## config.mk

```make
export PLATFORM = ihp-sg13g2
export DESIGN_NAME = i2c_txn_arbiter
export DESIGN_NICKNAME = d
export VERILOG_FILES = /design/src/rtl/i2c_txn_arbiter.sv
export SDC_FILE = /design/constraint.sdc
export NUM_CORES = 1
export LEC_CHECK = 0
export BUFFER_PORTS_ARGS = -buffer_cell sg13g2_buf_2
export CORE_AREA = 30 30 150 165
export CTS_BUF_LIST = sg13g2_buf_4
export DETAILED_ROUTE_END_ITERATION = 8
export DIE_AREA = 0 0 180 195
export PLACE_DENSITY_LB_ADDON = 0.3
export SYNTH_ARGS = -nofsm -noshare
export SYNTH_HDL_FRONTEND = slang
export SYNTH_SLANG_ARGS = --single-unit
```

## constraint.sdc

```tcl
create_clock -name scl_4x -period 3.4 [get_ports scl_4x]
set_input_delay 0.34 -clock scl_4x [delete_from_list [all_inputs] [get_ports scl_4x]]
set_output_delay 0.34 -clock scl_4x [all_outputs]
set_load 0.05 [all_outputs]
```

## src/rtl/i2c_txn_arbiter.sv

```systemverilog
// rtl/i2c_txn_arbiter.sv - two-requester I2C register transaction arbiter
//
// Arbitrates two requesters onto one shared I2C byte engine. Each granted
// request becomes a register write (START, dev+W, reg, data, STOP) or a
// register read (START, dev+W, reg, RESTART, dev+R, READ, STOP). One
// completion pulse is returned per transaction.
//
// Ports:
//   scl_4x          system clock, all logic on rising edge
//   rst             synchronous active-high reset
//   req_valid[1:0]  per-requester transaction request
//   req_ready[1:0]  one-cycle grant pulse to the accepted requester
//   req_rw[1:0]     per requester: 0 = write, 1 = read
//   req_dev[1:0]    per-requester 7-bit slave address
//   req_reg[1:0]    per-requester register address
//   req_wdata[1:0]  per-requester write byte
//   cmd_valid       command to byte engine valid (held until cmd_ready)
//   cmd_ready       engine accepts the command
//   cmd_op          000 START, 001 WRITE, 010 READ, 011 RESTART, 100 STOP
//   cmd_data        byte for WRITE, else 0
//   cmd_nack_last   READ: master NACKs the byte
//   eng_done        one-cycle pulse, accepted command finished
//   eng_nack        with eng_done: slave NACKed a WRITE
//   eng_rdata       with eng_done on READ: received byte
//   rsp_valid       one-cycle completion pulse
//   rsp_id          requester owning the response
//   rsp_nack        aborted by NACK or watchdog
//   rsp_timeout     aborted by the watchdog
//   rsp_rdata       read byte, 0 for writes and aborts
//   busy            high from grant until the completion pulse has been sent
//
// Optional feature: define I2C_ARB_TIMEOUT_EN to enable an 8-bit command
// watchdog. Without it the block waits indefinitely and rsp_timeout is 0.

module i2c_txn_arbiter (
  input  logic            scl_4x,
  input  logic            rst,
  input  logic [1:0]      req_valid,
  output logic [1:0]      req_ready,
  input  logic [1:0]      req_rw,
  input  logic [1:0][6:0] req_dev,
  input  logic [1:0][7:0] req_reg,
  input  logic [1:0][7:0] req_wdata,
  output logic            cmd_valid,
  input  logic            cmd_ready,
  output logic [2:0]      cmd_op,
  output logic [7:0]      cmd_data,
  output logic            cmd_nack_last,
  input  logic            eng_done,
  input  logic            eng_nack,
  input  logic [7:0]      eng_rdata,
  output logic            rsp_valid,
  output logic            rsp_id,
  output logic            rsp_nack,
  output logic            rsp_timeout,
  output logic [7:0]      rsp_rdata,
  output logic            busy
);

  localparam logic [2:0] OP_START   = 3'b000;
  localparam logic [2:0] OP_WRITE   = 3'b001;
  localparam logic [2:0] OP_READ    = 3'b010;
  localparam logic [2:0] OP_RESTART = 3'b011;
  localparam logic [2:0] OP_STOP    = 3'b100;

  typedef enum logic [3:0] {
    IDLE, START, DEVW, REGA, WDATA, RESTART, DEVR, RDATA, STOP, RESP
  } state_e;

  state_e     state_q;
  logic       last_q;
  logic       id_q;
  logic       rw_q;
  logic [6:0] dev_q;
  logic [7:0] reg_q;
  logic [7:0] wdata_q;
  logic [7:0] rdata_q;
  logic       nack_q;

  logic [1:0] req_ready_q;
  logic       cmd_valid_q;
  logic [2:0] cmd_op_q;
  logic [7:0] cmd_data_q;
  logic       cmd_nack_last_q;
  logic       rsp_valid_q;
  logic       rsp_id_q;
  logic       rsp_nack_q;
  logic [7:0] rsp_rdata_q;
  logic       busy_q;

`ifdef I2C_ARB_TIMEOUT_EN
  logic [7:0] wdog_q;
  logic       tmo_q;
  logic       rsp_timeout_q;
`endif

  logic       grant_valid;
  logic       grant_id;
  logic       in_cmd_state;
  logic       done_ok;
  logic       write_nack;
  logic       wdog_abort;
  state_e     step_d;
  state_e     issue_d;
  logic [2:0] nop_d;
  logic [7:0] ndata_d;
  logic       nnl_d;

  // Round-robin: on contention the requester not granted last wins.
  always_comb begin
    grant_valid = |req_valid;
    grant_id    = 1'b0;
    case (req_valid)
      2'b01:   grant_id = 1'b0;
      2'b10:   grant_id = 1'b1;
      2'b11:   grant_id = ~last_q;
      default: grant_id = 1'b0;
    endcase
  end

  // eng_done only counts once the command has been handed to the engine.
  assign in_cmd_state = (state_q != IDLE) && (state_q != RESP);
  assign done_ok      = in_cmd_state && !cmd_valid_q && eng_done;
  assign write_nack   = eng_nack && ((state_q == DEVW) || (state_q == REGA) ||
                                     (state_q == WDATA) || (state_q == DEVR));

`ifdef I2C_ARB_TIMEOUT_EN
  // The abort fires on the cycle the counter would reach 255; STOP itself
  // is never watchdogged so the bus is always released.
  assign wdog_abort = in_cmd_state && (state_q != STOP) && !done_ok &&
                      (wdog_q == 8'hFE);
`else
  assign wdog_abort = 1'b0;
`endif

  // Successor state once the current command completes.
  always_comb begin
    step_d = state_q;
    case (state_q)
      START:   step_d = DEVW;
      DEVW:    step_d = eng_nack ? STOP : REGA;
      REGA:    step_d = eng_nack ? STOP : (rw_q ? RESTART : WDATA);
      WDATA:   step_d = STOP;
      RESTART: step_d = DEVR;
      DEVR:    step_d = eng_nack ? STOP : RDATA;
      RDATA:   step_d = STOP;
      STOP:    step_d = RESP;
      default: step_d = state_q;
    endcase
  end

  assign issue_d = wdog_abort ? STOP : step_d;

  // Command fields presented on entry to issue_d.
  always_comb begin
    nop_d   = OP_START;
    ndata_d = 8'h00;
    nnl_d   = 1'b0;
    case (issue_d)
      START:   nop_d = OP_START;
      DEVW:    begin nop_d = OP_WRITE; ndata_d = {dev_q, 1'b0}; end
      REGA:    begin nop_d = OP_WRITE; ndata_d = reg_q; end
      WDATA:   begin nop_d = OP_WRITE; ndata_d = wdata_q; end
      RESTART: nop_d = OP_RESTART;
      DEVR:    begin nop_d = OP_WRITE; ndata_d = {dev_q, 1'b1}; end
      RDATA:   begin nop_d = OP_READ; nnl_d = 1'b1; end
      STOP:    nop_d = OP_STOP;
      default: nop_d = OP_START;
    endcase
  end

  always_ff @(posedge scl_4x) begin
    if (rst) begin
      state_q         <= IDLE;
      last_q          <= 1'b1;
      id_q            <= 1'b0;
      rw_q            <= 1'b0;
      dev_q           <= 7'h00;
      reg_q           <= 8'h00;
      wdata_q         <= 8'h00;
      rdata_q         <= 8'h00;
      nack_q          <= 1'b0;
      req_ready_q     <= 2'b00;
      cmd_valid_q     <= 1'b0;
      cmd_op_q        <= 3'b000;
      cmd_data_q      <= 8'h00;
      cmd_nack_last_q <= 1'b0;
      rsp_valid_q     <= 1'b0;
      rsp_id_q        <= 1'b0;
      rsp_nack_q      <= 1'b0;
      rsp_rdata_q     <= 8'h00;
      busy_q          <= 1'b0;
`ifdef I2C_ARB_TIMEOUT_EN
      wdog_q          <= 8'h00;
      tmo_q           <= 1'b0;
      rsp_timeout_q   <= 1'b0;
`endif
    end else begin
      req_ready_q <= 2'b00;
      case (state_q)
        IDLE: begin
          if (grant_valid) begin
            req_ready_q     <= grant_id ? 2'b10 : 2'b01;
            last_q          <= grant_id;
            id_q            <= grant_id;
            rw_q            <= req_rw[grant_id];
            dev_q           <= req_dev[grant_id];
            reg_q           <= req_reg[grant_id];
            wdata_q         <= req_wdata[grant_id];
            rdata_q         <= 8'h00;
            nack_q          <= 1'b0;
            busy_q          <= 1'b1;
            state_q         <= START;
            cmd_valid_q     <= 1'b1;
            cmd_op_q        <= OP_START;
            cmd_data_q      <= 8'h00;
            cmd_nack_last_q <= 1'b0;
`ifdef I2C_ARB_TIMEOUT_EN
            wdog_q          <= 8'h00;
            tmo_q           <= 1'b0;
`endif
          end
        end

        RESP: begin
          rsp_valid_q <= 1'b0;
          rsp_id_q    <= 1'b0;
          rsp_nack_q  <= 1'b0;
          rsp_rdata_q <= 8'h00;
          busy_q      <= 1'b0;
          state_q     <= IDLE;
`ifdef I2C_ARB_TIMEOUT_EN
          rsp_timeout_q <= 1'b0;
`endif
        end

        default: begin
          if (done_ok || wdog_abort) begin
            if (done_ok && write_nack) nack_q <= 1'b1;
            if (done_ok && (state_q == RDATA)) rdata_q <= eng_rdata;
            if (issue_d == RESP) begin
              rsp_valid_q <= 1'b1;
              rsp_id_q    <= id_q;
              rsp_nack_q  <= nack_q;
              rsp_rdata_q <= rdata_q;
`ifdef I2C_ARB_TIMEOUT_EN
              rsp_timeout_q <= tmo_q;
`endif
            end else begin
              cmd_valid_q     <= 1'b1;
              cmd_op_q        <= nop_d;
              cmd_data_q      <= ndata_d;
              cmd_nack_last_q <= nnl_d;
            end
`ifdef I2C_ARB_TIMEOUT_EN
            wdog_q <= 8'h00;
            if (wdog_abort) begin
              nack_q <= 1'b1;
              tmo_q  <= 1'b1;
            end
`endif
            state_q <= issue_d;
          end else begin
            if (cmd_valid_q && cmd_ready) begin
              cmd_valid_q     <= 1'b0;
              cmd_op_q        <= 3'b000;
              cmd_data_q      <= 8'h00;
              cmd_nack_last_q <= 1'b0;
            end
`ifdef I2C_ARB_TIMEOUT_EN
            if (state_q != STOP) wdog_q <= wdog_q + 8'h01;
`endif
          end
        end
      endcase
    end
  end

  assign req_ready     = req_ready_q;
  assign cmd_valid     = cmd_valid_q;
  assign cmd_op        = cmd_op_q;
  assign cmd_data      = cmd_data_q;
  assign cmd_nack_last = cmd_nack_last_q;
  assign rsp_valid     = rsp_valid_q;
  assign rsp_id        = rsp_id_q;
  assign rsp_nack      = rsp_nack_q;
  assign rsp_rdata     = rsp_rdata_q;
  assign busy          = busy_q;
`ifdef I2C_ARB_TIMEOUT_EN
  assign rsp_timeout   = rsp_timeout_q;
`else
  assign rsp_timeout   = 1'b0;
`endif

endmodule

```

### After elaboration in Yosys (flattened, before gate mapping)

Cells that the tools add are included.

* $lt $le $gt $ge: 1
* equal/unequal tests: 22
* muxes and demuxes: 59
* bitwise gates (word level): 4
* reduce and logical (&&, ||, !) cells: 32

Operators by type and width (number)
* 2-to-1 mux 8 bit: 12
* case mux 8 bit (2 select lines): 3
* equality test 4 x 3 -> 1 bit (second input constant): 8
* case mux 8 bit (4 select lines): 1
* case mux 4 bit (7 select lines): 1
* 2-to-1 mux 4 bit: 5
* 2-to-1 mux 1 bit: 19
* equality test 4 x 2 -> 1 bit (second input constant): 4
* equality test 4 bit (second input constant): 4
* case mux 1 bit (2 select lines): 8
* 2-to-1 mux 7 bit: 2
* 2-to-1 mux 3 bit: 4
* case mux 3 bit (4 select lines): 1
* AND reduction 4 bit: 3
* nonzero test 2 bit: 6
* case mux 4 bit (2 select lines): 1
* logical AND 1 bit: 7
* case mux 3 bit (2 select lines): 1
* AND reduction 2 bit: 3
* nonzero test 3 bit: 2
* equality test 2 bit (second input constant): 2
* equality test 4 x 1 -> 1 bit (second input constant): 1
* zero test 4 bit: 1
* != test 4 bit (second input constant): 1
* 12 further kinds: 18

* register bits: 66
* bits of input ports: 63
* output and inout bits: 28
* logic and storage cells: 137

### Logic depth before layout (Yosys ltp)

Gate-level depths: netlist of run 1.

* word-level depth: 9
* gate-level depth with buffers: 8
* mapped depth without buffers: 5

### Worst setup path before layout of run 1

Ideal clock, no wire load.

* path type: reg-to-reg
* from: reg cmd_valid_q (netlist: cmd_valid)
* to: reg cmd_data_q[2] (netlist: cmd_data[2])
* library setup time: 0.126 ns
* arrival time: 1.076 ns
* required time: 3.274 ns
* slack: 2.197 ns
* cell stages (with the launch flop): 7
* buffers on the path: 1
* clock period less this slack: 1.203 ns
* cell sequence: dfrbpq_1 nand2b_1 a21o_1 nor4_2 buf_2 o21ai_1 a21oi_1

* cells in the longest elaborated chain, start to end: 5
* elaborated cells between the ends (all ways): 9
* those cells by class: eq/ne (1); mux (2); reduce/logical (6)

Ends and longest elaborated chain
* start: declaration: line 81 `logic cmd_valid_q;`
* start signal: assignment: line 184 `cmd_valid_q <= 1'b0;`
* start signal: assignment: line 214 `cmd_valid_q <= 1'b1;`
* start signal: assignment: line 250 `cmd_valid_q <= 1'b1;`
* zero test 1 bit: line 123 `assign done_ok = in_cmd_state && !cmd_valid_q && eng_done;`
* logical AND 1 bit (2 in series): line 123
* != test 3 x 2 -> 1 bit (no line), or another cell as far along
* AND reduction 4 bit (no line) / case mux 8 bit (2 select lines) (equally long branches)
* end signal: assignment: line 252 `cmd_data_q <= ndata_d;`
* end: declaration: line 83 `logic [7:0] cmd_data_q;`

Several ways; a longest one is shown, not always the timed one.
A chain may end at the register's enable or synchronous reset.

### Final worst setup path of run 1

* from: reg state_q[1]
* to: reg wdata_q[5]

* cells in the longest elaborated chain, start to end: 2

Ends and longest elaborated chain
* start: declaration: line 70 `state_e state_q;`
* start signal: assignment: line 262 `state_q <= issue_d;`
* zero test 4 bit: line 200 `case (state_q)`
* AND reduction 2 bit (no line)
* end signal: assignment: line 209 `wdata_q <= req_wdata[grant_id];`
* end: declaration: line 76 `logic [7:0] wdata_q;`

Every way passes these cells.

==> flow_summary.toml, run 1 <==
[clocking]
numCtsBuffers = 17
clock-sinks = 66
cts_setup_buffers = 0
cts_hold_buf = 0
cts_root_buffer = "buf_4"
clockBufferDepth = 2
cts_tree = "done"
path_clk_slew_ns = 0.05
htreeDepth = 4
cts-resized-gates = 0
clk_latency_ns = 0.29

[power_and_ir_drop]
ir_drop_v = 0.00202
p_per_area_nw_per_um2 = 243
finalPower_mw = 1.94
leakagePower_nw = 522

[timing]
hold_violations = 0
rsz0062_at_grt = "no"
final_max_slew_viol_count = 0
max_freq_mhz = 595
period_minus_slack_ns = 1.68
finalClockSkew_ns = 0.0130
hold_ws_ns = 0.222
drv_fanout = 1
worst_slew_pin_slew_ns = 0.435
finalSetupViolations = 0
relSlewSlack = 0.826
fin_tns_setup_ns = 0
finalCritPeriodShare = 0.494

[worst_setup_path]
worst_ep_required_time_ns = 3.56
crit_top_cell = "buf_1"
r2r_cells = 7
crit_family = "simple AND/OR/NAND/NOR gates"
reg2reg_from = "state_q[1]"
cp.arrival_ns = 1.84
critPathMaxFanout = 8
crit_buf_inv = 3
startpoint = "state_q[1]"
rr_endpoint = "wdata_q[5]"
path_class = "reg -> reg"
end_kind = "register"
crit_chain = "buf_1 > nor4_2 > nor2b_1 > buf_1 > buf_1 > nor2_1 > nor3_1"
crit_path_start_kind = "register"
slowest_stage = "nor2b_1"
r2r_slack_ns = 1.72
critPathMaxStageDelay_ns = 0.36

[detailed_routing]
drtAntennaViolNets = 0
wl_um = 15000
wire_per_inst_um = 25.6
drt_iter0_markers = 173
drt_pre_antenna_iters = 4
drt-vias-per-instance = 5.44
drc = 0
via_count = 3190

[logic_synthesis]
synth_area_leaders = "dfrbpq_1 (50%), mux2_1 (7.5%), nor2_1 (7.1%)"
seq_area_frac_synth = 0.497
ys_top_cells_by_count = "dfrbpq_1 (66), nor2_1 (64), nand2_1 (35)"
synth_top_area_cell = "dfrbpq_1"
ys_ff_latch = 66
synth_area_um2 = 6510
yosysWarnings = 1
syn_inst = 403
synthFlopType = "dfrbpq_1"
avgSynthCellArea_um2 = 16.2
synth_cell_types = 32
synth_most_common_cell = "dfrbpq_1"
yosys.area.top_type_share = 0.497

[die]
start_util = 0.412
die_y_um = 195
die_area_um2 = 35100
chipWidth_um = 180
num_io_pins = 91
rows = 35
fp.coreArea_um2 = 15800
n_tap_cell = 0

[global_routing]
overflow = 0
grt_pass1_wl_um = 22800
grt_max_degree = 17
antenna_found_initial = 0
grt_pass1_vias = 3393
track_usage = 0.0579

[finish]
final_nets = 637
n_antenna_cell = 0
syn_to_final_growth_pct = 23.0
finalInstanceArea_um2 = 8010
post-route-util = 0.506
drive_gt1_frac = 0.189

[min_path]
worstHoldEndpoint = "rdata_q[4]"
whs_path_depth = 3
hold_start = "eng_rdata[4]"
hold_path_class = "in -> reg"

[outcome]
violations = "fanout limit"
status = "complete, but fails checks"

[placement]
place_area_um2 = 7690
hpwl_um = 12100
gp_congestion = 0.535
io_buffers = 89

[job]
maxCapViolCount = 0
==> worst register-to-register path, stage by stage, from the launching register on <==
cell and delay (ns):
dfrbpq_1 0.21, buf_1 0.14, nor4_2 0.29, nor2b_1 0.36, buf_1 0.22, buf_1 0.18
nor2_1 0.07, nor3_1 0.09
==> worst max-delay path by stage <==
stage / endpoint / depth (start not counted)
3_5_place_dp: wdata_q[7] / 8
5_1_grt: reg_q[1] / 7
2_1_floorplan: cmd_data[2] / 6
6_report: wdata_q[5] / 7
3_3_place_gp: wdata_q[7] / 8
4_1_cts: wdata_q[4] / 7
==> logic make-up after synthesis <==
family                 synth area share
XOR/XNOR                        0.00446
flip-flops                        0.497
AND/OR/NAND/NOR                   0.242
other                           0.00223
AO/OA/AOI/OAI                     0.120
buffers and inverters            0.0588
multiplexers                     0.0753
==> routing by layer <==
layer / global-route usage / vias up / routed length (um)
Metal1: - / 1726 / -
Metal2: 0.148 / 1398 / 8140
Metal3: 0.0900 / 66 / 6590
Metal4: 0 / 0 / 294
Metal5: 0 / - / 0
==> registers in the layout, indices dropped and copies added, names as in the netlist <==
name / cells
busy: 1
cmd_data: 8
rdata_q: 8
id_q: 1
rw_q: 1
state_q: 4
rsp_id: 1
dev_q: 7
cmd_nack_last: 1
rsp_rdata: 8
rsp_valid: 1
cmd_op: 3
rsp_nack: 1
last_q: 1
nack_q: 1
req_ready: 2
wdata_q: 8
reg_q: 8
cmd_valid: 1
==> stage by stage <==
step | cells | setup slack, ns
floorplan | 468 | 2.20
global placement | 555 | 1.66
detailed placement | 555 | 1.63
CTS | 586 | 1.69
global route | 586 | 1.53
finish | 586 | 1.72
==> layout make-up <==
class	count	area, um^2
clock buffer	17	247
multi-input combinational	293	2880
timing repair buffer	123	1050
tie	67	486
fill	930	7800
clock inverter	14	76.2
sequential	66	3230
inverter	6	32.7
==> cells in the final DEF, fill, tap and decap left out <==
cell type	synthesis	routed
buf_2	11	89
dfrbpq_1	66	66
tiehi	1	66
nor2_1	64	64
nand2_1	35	35
buf_1	18	34
nor3_1	32	32
o21ai_1	32	32
mux2_1	27	27
a21oi_1	26	26
nand3_1	24	24
inv_1	6	20
buf_4	5	17
a21o_1	9	9
a22oi_1	9	9
nor2b_1	6	6
nand2b_1	5	5
nor4_2	3	3
and2_1	3	3
a221oi_1	3	3
nand4_1	3	3
xnor2_1	2	2
nand3b_1	2	2
or2_1	2	2
nand2b_2	1	1
nor4_1	1	1
nor3_2	1	1
and4_1	1	1
and3_1	1	1
or4_1	1	1
tielo	1	1
==> power breakdown <==
group | total (mW) | switching, mW | internal (mW)
clock | 0.397 | 0.202 | 0.194
sequential | 1.19 | 0.0338 | 1.16
combinational | 0.355 | 0.219 | 0.136
total | 1.94 | 0.454 | 1.49
No activity file was read; power rests on OpenSTA's default activity.
==> run 2: changes to the inputs <==
==> constraint.sdc (replaced) <==
create_clock -name scl_4x -period 1.5 [get_ports scl_4x]
set_input_delay 0.15 -clock scl_4x [delete_from_list [all_inputs] [get_ports scl_4x]]
set_output_delay 0.15 -clock scl_4x [all_outputs]
set_load 0.05 [all_outputs]
==> flow_summary.toml, run 2 (synthesis gave the netlist of run 1 again) <==
[die]
fp.coreArea_um2 = 15800
rows = 35
die_y_um = 195
num_io_pins = 91
chipWidth_um = 180
die_area_um2 = 35100
start_util = 0.412
n_tap_cell = 0

[detailed_routing]
via_count = 3290
wl_um = 14800
wire_per_inst_um = 24.4
drtAntennaViolNets = 0
drt_iter0_markers = 113
drt_pre_antenna_iters = 4
drc = 0
drt-vias-per-instance = 5.42

[clocking]
path_clk_slew_ns = 0.05
numCtsBuffers = 17
cts_root_buffer = "buf_4"
htreeDepth = 4
clk_latency_ns = 0.29
cts_tree = "done"
clock-sinks = 66
clockBufferDepth = 2

[worst_setup_path]
r2r_cells = 7
crit_buf_inv = 3
crit_path_start_kind = "register"
cp.arrival_ns = 1.53
reg2reg_from = "state_q[1]"
r2r_slack_ns = 0.13
crit_top_cell = "buf_1"
path_class = "reg -> reg"
worst_ep_required_time_ns = 1.66
end_kind = "register"
crit_family = "buffers and inverters"
crit_chain = "buf_1 > a221oi_1 > nand3b_1 > buf_1 > buf_1 > nand3_1 > o21ai_1"
slowest_stage = "dfrbpq_1"
rr_endpoint = "rsp_rdata[1]"
critPathMaxStageDelay_ns = 0.26
critPathMaxFanout = 8

[global_routing]
overflow = 0
grt_pass1_wl_um = 23000
antenna_found_initial = 0
track_usage = 0.0574
grt_max_degree = 17
grt_pass1_vias = 3507

[timing]
drv_fanout = 1
finalCritPeriodShare = 0.915
worst_slew_pin_slew_ns = 0.276
final_max_slew_viol_count = 0
finalClockSkew_ns = 0.00862
fin_tns_setup_ns = 0
hold_violations = 0
relSlewSlack = 0.890
max_freq_mhz = 729
hold_ws_ns = 0.0360
rsz0062_at_grt = "no"
finalSetupViolations = 0
period_minus_slack_ns = 1.37

[placement]
gp_congestion = 0.539
io_buffers = 89
place_inst = 572
place_area_um2 = 7840
hpwl_um = 12200

[power_and_ir_drop]
p_per_area_nw_per_um2 = 541
leakagePower_nw = 504
finalPower_mw = 4.45
ir_drop_v = 0.0146

[outcome]
status = "complete, but fails checks"
violations = "fanout limit"

[job]
maxCapViolCount = 0

[min_path]
hold_path_class = "in -> reg"
worstHoldEndpoint = "rdata_q[0]"
whs_path_depth = 3
hold_start = "eng_rdata[0]"

[finish]
drive_gt1_frac = 0.199
finalNonFillerCells = 607
layout_common_cells = "buf_2 (95), dfrbpq_1 (66), tiehi (66)"
finalInstanceArea_um2 = 8220
n_antenna_cell = 0
syn_to_final_growth_pct = 26.3
final_nets = 658
layout_commonest_cell = "buf_2"
## run 2: where the power goes
group / total [mW] / internal [mW] / switching (mW)
clock network: 0.876 / 0.440 / 0.436
registers: 2.70 / 2.62 / 0.0774
logic: 0.869 / 0.357 / 0.512
total: 4.45 / 3.42 / 1.03
## run 2: worst reg2reg max path, stage by stage, from the launching register on
cell and delay, ns:
dfrbpq_1 0.26, buf_1 0.16, a221oi_1 0.22, nand3b_1 0.13
buf_1 0.16, buf_1 0.16, nand3_1 0.10, o21ai_1 0.05
## run 2: how the worst max path moves through the flow
stage / from / to / slack [ns] / depth (start not counted)
detailed placement: state_q[1] / cmd_data[5] / 0.08 / 6
global placement: state_q[1] / cmd_data[6] / 0.11 / 6
global route: state_q[1] / rsp_rdata[6] / 0.002 / 7
CTS: state_q[1] / cmd_data[4] / 0.06 / 6
floorplan: cmd_valid / cmd_data[2] / 0.30 / 6
finish: state_q[1] / rsp_rdata[1] / 0.13 / 7
## run 2: what timing repair did
action                                 4_1_cts  5_1_grt
setup endpoints to repair                    0       11
hold buffers                                 0        2
setup buffers                                0        2
gates resized for setup                      0        1
endpoints found under the hold margin        0        2
## run 2: final cells by class
type                    count  area [um^2]
flip-flops and latches     66         3230
tie cells                  67          486
multi-input cells         293         2890
clock inverters            14         76.2
inverters                   6         32.7
fillers                   949         7590
clock buffers              17          247
repair buffers            144         1260
## run 2: per-layer routing
layer / wire, um / up-vias / track usage
Metal1: - / 1777 / -
Metal2: 7850 / 1453 / 0.141
Metal3: 6640 / 60 / 0.0933
Metal4: 341 / 0 / 0.00124
Metal5: 0 / - / 0
## run 2: per-stage QoR
step	worst slack, ns	utilization
floorplan	0.297	-
global placement	0.114	0.496
CTS	0.0584	0.516
global route	0.00192	0.520
detailed placement	0.0816	0.496
finish	0.128	0.520
==> run 3: changes to the inputs <==
--- a/config.mk
+++ b/config.mk
@@ -6,10 +6,10 @@
 export NUM_CORES = 1
 export LEC_CHECK = 0
 export BUFFER_PORTS_ARGS = -buffer_cell sg13g2_buf_2
-export CORE_AREA = 30 30 150 165
+export CORE_AREA = 18 18 125 170
 export CTS_BUF_LIST = sg13g2_buf_4
 export DETAILED_ROUTE_END_ITERATION = 8
-export DIE_AREA = 0 0 180 195
+export DIE_AREA = 0 0 143 188
 export PLACE_DENSITY_LB_ADDON = 0.3
 export SYNTH_ARGS = -nofsm -noshare
 export SYNTH_HDL_FRONTEND = slang
==> flow_summary.toml, run 3 (synthesis gave the netlist of run 1 again) <==
[placement]
gp_congestion = 0.558
hpwl_um = 11600
place_area_um2 = 7820
io_buffers = 89
place_ws_ns = 0.0553

[finish]
layout_commonest_cell = "buf_2"
layout_common_cells = "buf_2 (96), dfrbpq_1 (66), tiehi (66)"
syn_to_final_growth_pct = 26.0
post-route-util = 0.522
final_nets = 655
finalInstanceArea_um2 = 8200
n_antenna_cell = 0
nFillCells = 952
drive_gt1_frac = 0.200

[detailed_routing]
drtAntennaViolNets = 0
via_count = 3305
wl_um = 14400
drt_pre_antenna_iters = 4
wire_per_inst_um = 23.8
drt-vias-per-instance = 5.47
drt_iter0_markers = 216
drc = 0

[die]
fp.coreArea_um2 = 15700
start_util = 0.414
num_io_pins = 91
die_area_um2 = 26900
n_tap_cell = 0
die_y_um = 188
rows = 39
chipWidth_um = 143

[clocking]
numCtsBuffers = 17
clock-sinks = 66
cts_tree = "done"
clockBufferDepth = 2
clk_latency_ns = 0.29
cts_root_buffer = "buf_4"
path_clk_slew_ns = 0.04
htreeDepth = 4

[power_and_ir_drop]
switching_power_mw = 1.04
finalPower_mw = 4.47
pwr-share-clk = 0.198
leakagePower_nw = 497
p_int_mw = 3.43
ir_drop_v = 0.00920
combinationalPowerShare = 0.199
pwr-share-seq = 0.603
p_per_area_nw_per_um2 = 546
swShare = 0.233

[timing]
period_minus_slack_ns = 1.42
fin_ws_ns = 0.0764
relSlewSlack = 0.860
final_max_slew_viol_count = 0
max_freq_mhz = 702
hold_violations = 0
drv_fanout = 1
finalCritPeriodShare = 0.949
hold_ws_ns = 0.0390
finalClockSkew_ns = 0.00854
finalSetupViolations = 0
worst_slew_pin_slew_ns = 0.351

[global_routing]
overflow = 0
track_usage = 0.0741
grt_max_degree = 17
grt_pass1_wl_um = 21900
grt_pass1_vias = 3290
antenna_found_initial = 0

[worst_setup_path]
cp.arrival_ns = 1.58
path_class = "reg -> reg"
end_kind = "register"
worst_ep_required_time_ns = 1.65
crit_path_start_kind = "register"
critPathMaxFanout = 8

[min_path]
hold_path_class = "in -> reg"

[outcome]
status = "complete, but fails checks"
violations = "fanout limit"

[job]
maxCapViolCount = 0
==> run 3: routing by layer <==
| layer | wire length, um | vias up | global-route usage |
|---|---|---|---|
| Metal4 | 655 | 2 | 0.00430 |
| Metal1 | - | 1769 | - |
| Metal2 | 8110 | 1443 | 0.202 |
| Metal5 | 49 | - | 0 |
| Metal3 | 5590 | 91 | 0.100 |
==> run 3: repair_timing <==
action / CTS / global route
hold endpoints to repair: 0 / 1
hold buffers: 0 / 1
setup buffers: 0 / 3
endpoints found under the setup margin: 0 / 21
gates resized for setup: 0 / 4
==> run 3: worst max-delay path: stages, from the launching register on <==
cell and delay [ns]:
dfrbpq_1 0.26, buf_2 0.16, buf_1 0.11, a221oi_1 0.21, nand3b_1 0.13, buf_4 0.11
buf_1 0.14, nand3_1 0.11, o21ai_1 0.05
==> run 3: cell type report <==
type	instances	area (um^2)	share of cell area
Timing Repair Buffer	141	1250	0.152
Tie cell	67	486	0.0593
Clock buffer	17	247	0.0301
Inverter	6	32.7	0.00398
Multi-Input combinational cell	293	2880	0.351
Clock inverter	14	76.2	0.00929
Sequential cell	66	3230	0.394
==> run 3: final timing paths <==
check / depth (start not counted) / end / slack [ns] / startpoint
min reg2reg: 2 / rsp_rdata[0] / 0.29 / rsp_rdata[0]
max: 8 / rsp_rdata[6] / 0.08 / state_q[1]
max reg2reg: 8 / rsp_rdata[6] / 0.08 / state_q[1]
min: 2 / cmd_data[5] / 0.04 / rst
==> run 3: metrics by stage <==
| stage | TNS [ns] | std cells |
|---|---|---|
| CTS | 0 | 600 |
| global placement | 0 | 569 |
| floorplan | 0 | 468 |
| finish | 0 | 604 |
| detailed placement | 0 | 569 |
| global route | -0.00377 | 604 |
==> run 3: power groups by stage <==
stage          Sequential, mW  Clock (mW)  Combinational, mW
5_1_grt                  2.71       0.988              0.982
3_5_place_dp             2.73           0              0.865
6_report                 2.70       0.884              0.891
3_3_place_gp             2.73           0              0.847
4_1_cts                  2.70       0.906              0.873
2_1_floorplan            2.74           0              0.597
